### src/rtl/ps2_packet_parser_param.sv
// Parametrised PS/2-style packet framer: locks on a sync bit in the first byte and
// assembles PKT_BYTES bytes into one word, with an optional inter-byte idle abort.
module ps2_packet_parser_param #(
  parameter int DATA_W      = 8,
  parameter int PKT_BYTES   = 3,
  parameter int SYNC_BIT    = 3,
  parameter int TIMEOUT_CYC = 0,
  parameter int CNT_W       = 16
) (
  input  logic                        clk,
  input  logic                        reset,
  input  logic [DATA_W-1:0]           in_i,
  input  logic                        in_valid_i,
  output logic [DATA_W*PKT_BYTES-1:0] out_bytes_o,
  output logic                        done_o,
  output logic                        timeout_o,
  output logic [7:0]                  drop_cnt_o,
  output logic [CNT_W-1:0]            pkt_cnt_o
);

  localparam int PKT_W  = DATA_W * PKT_BYTES;
  localparam int IDX_W  = $clog2(PKT_BYTES);
  localparam int IDLE_W = (TIMEOUT_CYC > 0) ? $clog2(TIMEOUT_CYC + 1) : 1;
  localparam logic [IDX_W-1:0]  IDX_LAST  = IDX_W'(PKT_BYTES - 1);
  localparam logic [IDLE_W-1:0] IDLE_LAST = IDLE_W'((TIMEOUT_CYC > 0) ? TIMEOUT_CYC - 1 : 0);

  typedef enum logic {
    S_SEARCH  = 1'b0,
    S_COLLECT = 1'b1
  } state_t;

  state_t              state_q, state_d;
  logic [IDX_W-1:0]    idx_q, idx_d;
  logic [IDLE_W-1:0]   idle_q, idle_d;
  logic [PKT_W-1:0]    shift_q, shift_d;
  logic [PKT_W-1:0]    out_q, out_d;
  logic                done_q, done_d;
  logic                to_q, to_d;
  logic [7:0]          drop_q, drop_d;
  logic [CNT_W-1:0]    pkt_q, pkt_d;
  logic [PKT_W-1:0]    shift_in;

  // Oldest byte migrates toward the MSBs as new bytes enter at the bottom.
  assign shift_in = {shift_q[PKT_W-DATA_W-1:0], in_i};

  always_ff @(posedge clk) begin
    if (reset) begin
      state_q <= S_SEARCH;
      idx_q   <= '0;
      idle_q  <= '0;
      shift_q <= '0;
      out_q   <= '0;
      done_q  <= 1'b0;
      to_q    <= 1'b0;
      drop_q  <= '0;
      pkt_q   <= '0;
    end else begin
      state_q <= state_d;
      idx_q   <= idx_d;
      idle_q  <= idle_d;
      shift_q <= shift_d;
      out_q   <= out_d;
      done_q  <= done_d;
      to_q    <= to_d;
      drop_q  <= drop_d;
      pkt_q   <= pkt_d;
    end
  end

  always_comb begin
    state_d = state_q;
    idx_d   = idx_q;
    idle_d  = idle_q;
    shift_d = shift_q;
    out_d   = out_q;
    done_d  = 1'b0;
    to_d    = 1'b0;
    drop_d  = drop_q;
    pkt_d   = pkt_q;
    unique case (state_q)
      S_SEARCH: begin
        if (in_valid_i) begin
          if (in_i[SYNC_BIT]) begin
            shift_d = shift_in;
            idx_d   = IDX_W'(1);
            idle_d  = '0;
            state_d = S_COLLECT;
          end else if (drop_q != 8'hFF) begin
            drop_d = drop_q + 8'd1;
          end
        end
      end
      S_COLLECT: begin
        if (in_valid_i) begin
          shift_d = shift_in;
          idle_d  = '0;
          if (idx_q == IDX_LAST) begin
            out_d   = shift_in;
            pkt_d   = pkt_q + CNT_W'(1);
            done_d  = 1'b1;
            idx_d   = '0;
            state_d = S_SEARCH;
          end else begin
            idx_d = idx_q + IDX_W'(1);
          end
        end else if (TIMEOUT_CYC > 0) begin
          // A byte in the same cycle always beats the abort; only idle cycles count here.
          if (idle_q == IDLE_LAST) begin
            idle_d  = '0;
            idx_d   = '0;
            to_d    = 1'b1;
            state_d = S_SEARCH;
          end else begin
            idle_d = idle_q + IDLE_W'(1);
          end
        end
      end
      default: state_d = S_SEARCH;
    endcase
  end

  assign out_bytes_o = out_q;
  assign done_o      = done_q;
  assign timeout_o   = to_q;
  assign drop_cnt_o  = drop_q;
  assign pkt_cnt_o   = pkt_q;

endmodule

### config.mk
export PLATFORM = asap7
export DESIGN_NAME = ps2_packet_parser_param
export DESIGN_NICKNAME = d
export VERILOG_FILES = /design/src/rtl/ps2_packet_parser_param.sv
export SDC_FILE = /design/constraint.sdc
export NUM_CORES = 1
export LEC_CHECK = 0
export BUFFER_PORTS_ARGS = -buffer_cell BUFx2_ASAP7_75t_R
export CORE_UTILIZATION = 50
export CORNER = TC
export DETAILED_ROUTE_END_ITERATION = 8
export PLACE_DENSITY = 0.77
export SLEW_MARGIN = 10
export SYNTH_ARGS = -nofsm -noshare
export SYNTH_HDL_FRONTEND = slang
export SYNTH_SLANG_ARGS = --single-unit
### constraint.sdc
# times in ps, capacitances in fF
create_clock -name clk -period 260 [get_ports clk]
set_input_delay 26 -clock clk [delete_from_list [all_inputs] [get_ports clk]]
set_output_delay 26 -clock clk [all_outputs]
set_load 1 [all_outputs]
==> impl_metrics.tcl, run 1 <==
set metrics [dict create \
    outcome "completed" \
    cts_hold_buf 10 \
    fin_crit_ps 253 \
    grt_use_total 0.0763 \
    grt_setup_unrepaired "false" \
    clkPwrFrac 0.433 \
    finalMaxSlewViolations 0 \
    relSlewSlack 0.823 \
    die_h_um 11.4 \
    fin_skew_ps 6.12 \
    cts_buffers 9 \
    cp_num_buf_inv 1 \
    area_growth_syn_to_layout_pct 21.9 \
    postSynthCellCount 344 \
    netSwitchingPower_uw 153 \
    cp.required_ps 324 \
    wl_per_cell_um 1.56 \
    cellLeakagePower_nw 53.1 \
    ios 61 \
    yosys_warnings 1 \
    grt_overflow_total 0 \
    combPwrFrac 0.063 \
    worstPathArrival_ps 317 \
    cp_common_cell "OR5x1" \
    hpwl_um 546 \
    p_sw_frac 0.240 \
    synth_comb_area_leader "simple AND/OR/NAND/NOR gates" \
    ys_seq_area_frac 0.450 \
    start_util 0.513 \
    drt_iter0_markers 64 \
    coreArea_um2 85.8 \
    period_share 0.971 \
    clk-insertion-delay-late_ps 65 \
    drive_above_1_share 0.413 \
    hold_path_class "in2reg" \
    ctsHtreeMaxLevel 3 \
    synthAdderAreaFrac 0 \
    synthesis.area_um2 44.0 \
    slowest_delay_ps 74 \
    end_kind "register" \
    gp_congestion 0.555 \
    rows 34 \
    cts_resized 0 \
    synth_xor_area_frac 0.00364 \
    final_cell_mix "BUFx2, DFFHQNx1, INVx1, OA211x2, NAND2x1" \
    synth-simple-area-share 0.235 \
    cpLargestDelayFamily "simple AND/OR/NAND/NOR gates" \
    drc 0 \
    port_buffers 59 \
    cp_max_fo 12 \
    cts.sinks 68 \
    worst_pin_slew_ps 56.5 \
    clockBufferDepth 2 \
    dpl_worst_slack_ps 13.1 \
    peakVddDrop_mv 4.00 \
    internal_power_uw 486 \
    cp-start-kind "register" \
    grt_pass1_wl_um 1280 \
    max_cap_viol_count 0 \
    max_freq_mhz 3960 \
    cts_tree "done" \
    tns_ps 0 \
    drt-total-wl_um 776 \
    crit_type "reg2reg" \
    synth.avg_cell_area_um2 0.128 \
    vias 3183 \
    synth-seq-cells 68 \
    layout.cells.most_common "BUFx2" \
    grt_pass1_vias 2948 \
    diodes 0 \
    drt_pass1_iterations 4 \
    antenna_left 0 \
    cpMaxStageDelayCell "DFFHQNx1" \
    postCtsSetupBuffers 0 \
    nets 435 \
    ys_types 28 \
    setup_viol_count_final 0 \
    dieWidth_um 11.4 \
    path_cells "OR3x1, OR5x1, BUFx3, OR5x1, AND3x1" \
    grt_max_degree 47 \
    avgViaCountPerCell 6.40 \
    finalHoldViolCount 0 \
    synth_compound_area_frac 0.201 \
    root_buffer "BUFx2" \
    hold-worst-slack_ps 4.16 \
    power.density_nw_per_um2 11900 \
    p_seq_frac 0.504 \
    die_area_um2 130 \
    clk_pin_slew_ps 42 \
    worst_slack_ps 7.43 \
    synth_fp_nets 355 \
]
[registers in the layout, summed over array words and instances, names as in the netlist]
signal / flops
done_o: 1
drop_cnt_o: 8
idx_q: 2
out_bytes_o: 24
pkt_cnt_o: 16
shift_q: 16
state_q: 1
[Yosys cell counts]
master / n / area (um^2)
AND2x2: 4 / 0.350
AND3x1: 19 / 1.66
AND4x1: 3 / 0.306
AND5x1: 3 / 0.350
AO21x1: 12 / 1.05
AO31x2: 5 / 1.17
AOI211x1: 1 / 0.175
AOI21x1: 4 / 0.467
BUFx2: 16 / 1.17
BUFx3: 6 / 0.525
BUFx6f: 1 / 0.146
DFFHQNx1: 68 / 19.8
INVx1: 66 / 2.89
INVx2: 1 / 0.0583
NAND2x1: 35 / 3.06
NOR2x1: 8 / 0.700
NOR3x1: 2 / 0.321
OA211x2: 42 / 4.90
OA21x2: 4 / 0.408
OA31x2: 1 / 0.219
OAI21x1: 4 / 0.467
OR2x2: 10 / 0.875
OR3x1: 9 / 0.787
OR4x1: 11 / 1.12
OR4x2: 1 / 0.117
OR5x1: 6 / 0.700
TIELOx1: 1 / 0.0437
XNOR2x2: 1 / 0.160
[final cells by class]
cell class / count / area [um^2]
fill: 463 / 32.1
sequential: 68 / 19.8
multi-input combinational: 185 / 19.4
timing repair buffer: 92 / 7.23
inverter: 67 / 2.95
tap: 68 / 1.98
clock buffer: 13 / 1.94
clock inverter: 3 / 0.335
tie: 1 / 0.0437
[metal layers]
| metal | wire, um | GRT usage | up-vias |
|---|---|---|---|
| M7 | 0 | 0 | - |
| M6 | 0 | 0 | 0 |
| M5 | 38 | 0.0341 | 0 |
| M4 | 63 | 0.0259 | 44 |
| M3 | 369 | 0.143 | 147 |
| M2 | 304 | 0.173 | 1680 |
| M1 | - | - | 1312 |
[through the flow]
| stage | power, mW | std cells | area, um^2 | utilization |
|---|---|---|---|---|
| 2_1_floorplan | 0.366 | 344 | 44.0 | - |
| 3_3_place_gp | 0.372 | 468 | 50.4 | 0.588 |
| 3_5_place_dp | 0.373 | 468 | 50.4 | 0.588 |
| 4_1_cts | 0.639 | 494 | 53.5 | 0.623 |
| 5_1_grt | 0.652 | 497 | 53.7 | 0.626 |
| 6_report | 0.639 | 497 | 53.7 | 0.626 |
[worst min-delay path: stages]
cell	delay, ps
BUFx2	15
BUFx2	18
OA211x2	30
[power groups by stage]
stage          logic [mW]  clock network (mW)  registers [mW]
3_5_place_dp       0.0366                   0           0.336
6_report           0.0402               0.277           0.322
4_1_cts            0.0394               0.278           0.322
5_1_grt            0.0427               0.287           0.322
2_1_floorplan      0.0306                   0           0.335
3_3_place_gp       0.0365                   0           0.336
[worst paths after layout]
check,depth (start not counted),to,slack (ps),start
setup / recovery,5,pkt_cnt_o[10],7,pkt_cnt_o[2]
hold / removal,3,shift_q[5],4,in_i[5]
setup reg to reg,5,pkt_cnt_o[10],7,pkt_cnt_o[2]
hold reg to reg,1,drop_cnt_o[7],63,drop_cnt_o[7]
[logic make-up (layout without fill, tap and decap cells)]
kind of cell,count (synthesis),count (layout)
AO/OA/AOI/OAI,73,73
buffers and inverters,90,175
XOR/XNOR,1,1
other,1,1
AND/OR/NAND/NOR,111,111
flip-flops,68,68
Note: power is estimated with default switching activity, not from simulation.
==> run 2: changes to the inputs <==
clock period = 230 ps   (was 260 ps; I/O delays follow)
==> run 2 against run 1 <==
Net effect: the flow now finishes with violations (setup timing); sequential cell count is the same; setup slack lost 14 ps; fmax grew 6.8%; utilization grew 3.0 points; clock power grew 4%; final area grew 4.8%; sequential power grew 13%; hold slack lost 0.66 ps; sequential share of layout area shrank 1.7 points; die area is the same; global-route usage grew 0.44 points; clock skew shrank 0.31 ps; critical path type unchanged; critical endpoint is now drop_cnt_o[6]; largest power group unchanged.
==> impl_metrics.tcl, run 2 (synthesis results as in run 1) <==
set metrics [dict create \
    period_share 1.03 \
    hold_depth 4 \
    violations "setup timing" \
    cellLeakagePower_nw 58.4 \
    grt_pass1_wl_um 1340 \
    outcome "complete, but fails checks" \
    cp-start-kind "register" \
    max_freq_mhz 4230 \
    clk-insertion-delay-late_ps 64 \
    layout.cells.most_common "BUFx2" \
    final_cell_mix "BUFx2, DFFHQNx1, INVx1, OA211x2, BUFx3" \
    worst_pin_slew_ps 72.0 \
    drive_above_1_share 0.453 \
    fin_crit_ps 236 \
    cp.required_ps 292 \
    cp_max_fo 3 \
    cts_buffers 9 \
    min_to "drop_cnt_o[7]" \
    fin_skew_ps 5.81 \
    ff2ff_setup_slack_ps -6 \
    antenna_left 0 \
    grt_setup_unrepaired "true" \
    finalHoldViolCount 0 \
    holdCritStartpoint "reset" \
    finalMaxSlewViolations 0 \
    rows 34 \
    cts.sinks 68 \
    ios 61 \
    n_fill_cell 437 \
    max_cap_viol_count 0 \
    drt_iter0_markers 81 \
    start_util 0.513 \
    avgViaCountPerCell 6.21 \
    vias 3248 \
    drt-total-wl_um 825 \
    port_buffers 59 \
    path_cells "OR4x1, OR4x1, OR4x1, OA211x2" \
    root_buffer "BUFx2" \
    grt_use_total 0.0807 \
    slowest_delay_ps 59 \
    area_growth_syn_to_layout_pct 27.8 \
    place_inst 485 \
    cp_common_cell "OR4x1" \
    largest_reg_flops 24 \
    postPlaceCellArea_um2 52.5 \
    drc 0 \
    peakVddDrop_mv 7.26 \
    drt_pass1_iterations 4 \
    hold_path_class "in2reg" \
    crit_type "reg2reg" \
    clk_pin_slew_ps 37 \
    dpl_worst_slack_ps -3.78 \
    grt_overflow_total 0 \
    dieWidth_um 11.4 \
    clockBufferDepth 2 \
    r2r-start "drop_cnt_o[0]" \
    nets 461 \
    gp_congestion 0.539 \
    diodes 0 \
    end_kind "register" \
    hold-worst-slack_ps 3.50 \
    coreArea_um2 85.8 \
    wl_per_cell_um 1.58 \
    die_h_um 11.4 \
    worst_slack_ps -6.40 \
    instances_no_fill 523 \
    r2r_end "drop_cnt_o[6]" \
    cts_tree "done" \
    cpMaxStageDelayCell "DFFHQNx1" \
    worstPathArrival_ps 298 \
    ctsHtreeMaxLevel 3 \
    grt_pass1_vias 3087 \
    hpwl_um 584 \
    setup_viol_count_final 12 \
    power.density_nw_per_um2 12500 \
    reg2reg_depth 4 \
    grt_max_degree 37 \
    die_area_um2 130 \
    finish.instance_area_um2 56.2 \
    relSlewSlack 0.775 \
]
==> run 2: layout make-up <==
class,count,area [um^2],area share
multi-input combinational,185,19.6,0.348
inverter,67,2.96,0.0526
clock buffer,13,1.81,0.0321
tap,68,1.98,0.0353
clock inverter,3,0.248,0.00441
tie,1,0.0437,0.000778
sequential,68,19.8,0.353
timing repair buffer,118,9.78,0.174
==> run 2: worst max-delay path by stage <==
stage	slack, ps	cells after the start	end	start
finish	-6	4	drop_cnt_o[6]	drop_cnt_o[0]
global route	-10	6	pkt_cnt_o[8]	pkt_cnt_o[0]
CTS	-6	4	drop_cnt_o[6]	drop_cnt_o[0]
detailed placement	-4	5	pkt_cnt_o[10]	pkt_cnt_o[0]
global placement	-1	5	pkt_cnt_o[6]	pkt_cnt_o[0]
floorplan	-19	5	drop_cnt_o[6]	drop_cnt_o[2]
==> run 2: routing by layer <==
layer	GRT usage	part of all wire	wire length, um
M6	0	0	0
M7	0	0	0
M2	0.175	0.39	323
M5	0.0341	0.048	40
M3	0.156	0.47	387
M4	0.0310	0.088	73
==> run 2: critical path: cells and delay by family, from the launching register on <==
kind             cells  cell delay, ps
AND/OR/NAND/NOR      3             134
flip-flops           1              59
AO/OA/AOI/OAI        1              40
==> run 2: power breakdown <==
group	total [mW]	switching (mW)	leakage (nW)	internal (mW)
Sequential	0.364	0.00629	15.0	0.357
Clock	0.287	0.133	2.70	0.154
Combinational	0.0510	0.0257	40.7	0.0253
==> run 2: per-stage QoR <==
stage          utilization  power, mW  setup TNS (ps)
2_1_floorplan            -      0.414           -42.9
3_3_place_gp         0.612      0.424           -1.65
3_5_place_dp         0.612      0.425           -22.0
4_1_cts              0.647      0.700           -38.7
5_1_grt              0.656      0.717            -103
6_report             0.656      0.701           -47.2
==> run 2: repair_timing <==
action,4_1_cts,5_1_grt
endpoints found under the setup margin,13,23
setup buffers,3,4
endpoints found under the hold margin,11,5
pin swaps,10,11
cloned,1,0
hold buffers,9,5
resized for setup,0,1
==> run 3: changes to the inputs <==
SETUP_SLACK_MARGIN = 15.0   (was unset)
==> run 3 against run 2 <==
Net effect: the flow still finishes with violations (setup timing); wire length rose by 14%; total power rose by 9.0%; combinational power rose by 19%; hold slack improved by 1.5 ps; clock skew fell by 0.27 ps; clock power rose by 18%; utilization rose by 5.5 points; final area rose by 8.3%.
==> impl_metrics.tcl, run 3 (synthesis results as in run 1) <==
set metrics [dict create \
    wl_per_cell_um 1.69 \
    diodes 0 \
    vias 3574 \
    cts_buffers 9 \
    rows 34 \
    worstPathArrival_ps 305 \
    n_fill_cell 377 \
    violations "setup timing" \
    ctsHtreeMaxLevel 3 \
    root_buffer "BUFx2" \
    drt_iter0_markers 66 \
    coreArea_um2 85.8 \
    clkPwrFrac 0.442 \
    worst_slack_ps -9.35 \
    netSwitchingPower_uw 182 \
    reg2reg_depth 5 \
    antenna_left 0 \
    gp_congestion 0.549 \
    clockBufferDepth 2 \
    port_buffers 59 \
    hpwl_um 579 \
    finalHoldViolCount 0 \
    nets 492 \
    setup_viol_count_final 12 \
    start_util 0.513 \
    grt_use_total 0.0882 \
    hold_depth 3 \
    cp-start-kind "register" \
    final_cell_mix "BUFx2, DFFHQNx1, BUFx3, INVx1, OA211x2" \
    power.density_nw_per_um2 12500 \
    avgViaCountPerCell 6.45 \
    crit_type "reg2reg" \
    place_inst 485 \
    relSlewSlack 0.805 \
    cpLargestDelayFamily "simple AND/OR/NAND/NOR gates" \
    p_sw_frac 0.237 \
    fin_crit_ps 239 \
    peakVddDrop_mv 4.55 \
    r2r_end "pkt_cnt_o[6]" \
    outcome "complete, but fails checks" \
    cp.required_ps 296 \
    finalMaxSlewViolations 0 \
    tns_ps -50.4 \
    grt_pass1_vias 3367 \
    cellLeakagePower_nw 68.4 \
    instances_no_fill 554 \
    die_h_um 11.4 \
    cp_common_cell "OR5x1" \
    cpMaxStageDelayCell "DFFHQNx1" \
    max_freq_mhz 4180 \
    combPwrFrac 0.080 \
    ff2ff_setup_slack_ps -9 \
    hold_path_class "in2reg" \
    cts.sinks 68 \
    layout.cells.most_common "BUFx2" \
    grt_pass1_wl_um 1460 \
    min_to "shift_q[7]" \
    grt_max_degree 32 \
    drc 0 \
    cp_max_fo 12 \
    clk_pin_slew_ps 40 \
    slowest_delay_ps 66 \
    period_share 1.04 \
    grt_setup_unrepaired "true" \
    drive_above_1_share 0.545 \
    cts_tree "done" \
    end_kind "register" \
    area_growth_syn_to_layout_pct 38.5 \
    ios 61 \
    worst_pin_slew_ps 62.3 \
    multiInputGateArea_um2 20.4 \
    largest_reg_flops 24 \
    drt-total-wl_um 937 \
    cp_num_buf_inv 1 \
    hold-worst-slack_ps 4.97 \
    drt_pass1_iterations 4 \
    r2r-start "pkt_cnt_o[2]" \
    internal_power_uw 583 \
    p_seq_frac 0.478 \
    holdCritStartpoint "in_i[7]" \
    max_cap_viol_count 0 \
    dieWidth_um 11.4 \
    die_area_um2 130 \
    fin_skew_ps 5.55 \
    seq_area_um2 19.8 \
    path_cells "OR3x1, OR5x1, BUFx6f, OR5x1, AND3x1" \
    grt_overflow_total 0 \
    clk-insertion-delay-late_ps 66 \
]
-- run 3: cell types whose count changed in the layout (fill, tap and decap cells not counted), moves of 9 or more --
cell | previous run | this run
NAND2x1 | 35 | 24
INVx2 | 2 | 12
BUFx6f | 9 | 18
INVx1 | 65 | 52
BUFx3 | 36 | 58
NAND2x2 | 0 | 11
-- run 3: worst max path at each step --
stage                             start  depth (start not counted)            end
after detailed placement   pkt_cnt_o[0]                          5   pkt_cnt_o[6]
after global routing       pkt_cnt_o[0]                          6   pkt_cnt_o[6]
after global placement     pkt_cnt_o[0]                          5   pkt_cnt_o[6]
after floorplan           drop_cnt_o[2]                          5  drop_cnt_o[6]
after CTS                  pkt_cnt_o[0]                          6   pkt_cnt_o[6]
final                      pkt_cnt_o[2]                          5   pkt_cnt_o[6]
-- run 3: worst reg2reg max path, delay by kind of cell (launching register included) --
kind	cells	stage delay, ps
buf+inv	1	24
flops	1	66
simple gates	4	149
-- run 3: repair_timing --
action	in CTS	in global routing
hold buffers	12	6
pin swaps	42	25
setup buffers	17	12
gates cloned	7	0
setup endpoints to repair	56	78
gates resized for setup	28	32
hold endpoints to repair	13	6
-- run 3: metal layers --
metal / global-route usage / wire, um
M5: 0.0242 / 29
M3: 0.173 / 466
M7: 0 / 0
M2: 0.195 / 342
M4: 0.0380 / 100
M6: 0 / 0
-- run 3: per-stage QoR --
step | power, mW | instance area [um^2] | setup WS, ps | utilization
finish | 0.765 | 60.9 | -9.35 | 0.711
global placement | 0.424 | 52.4 | -4.21 | 0.611
global route | 0.779 | 60.9 | -12.4 | 0.711
floorplan | 0.415 | 44.7 | -18.9 | -
CTS | 0.757 | 58.5 | -4.93 | 0.682
detailed placement | 0.425 | 52.4 | -5.97 | 0.611
-- run 3: area by class of cell --
type / instances / area share
clock inverter: 3 / 0.00502
clock buffer: 13 / 0.0356
multi-input combinational: 185 / 0.334
tie: 1 / 0.000718
timing repair buffer: 149 / 0.214
inverter: 67 / 0.0526
sequential: 68 / 0.326
tap: 68 / 0.0325
-- run 3: power groups by stage --
stage | registers [mW] | logic [mW] | clock network, mW
detailed placement | 0.380 | 0.0447 | 0
global placement | 0.380 | 0.0444 | 0
global route | 0.366 | 0.0635 | 0.349
floorplan | 0.379 | 0.0355 | 0
finish | 0.366 | 0.0609 | 0.338
CTS | 0.364 | 0.0549 | 0.338
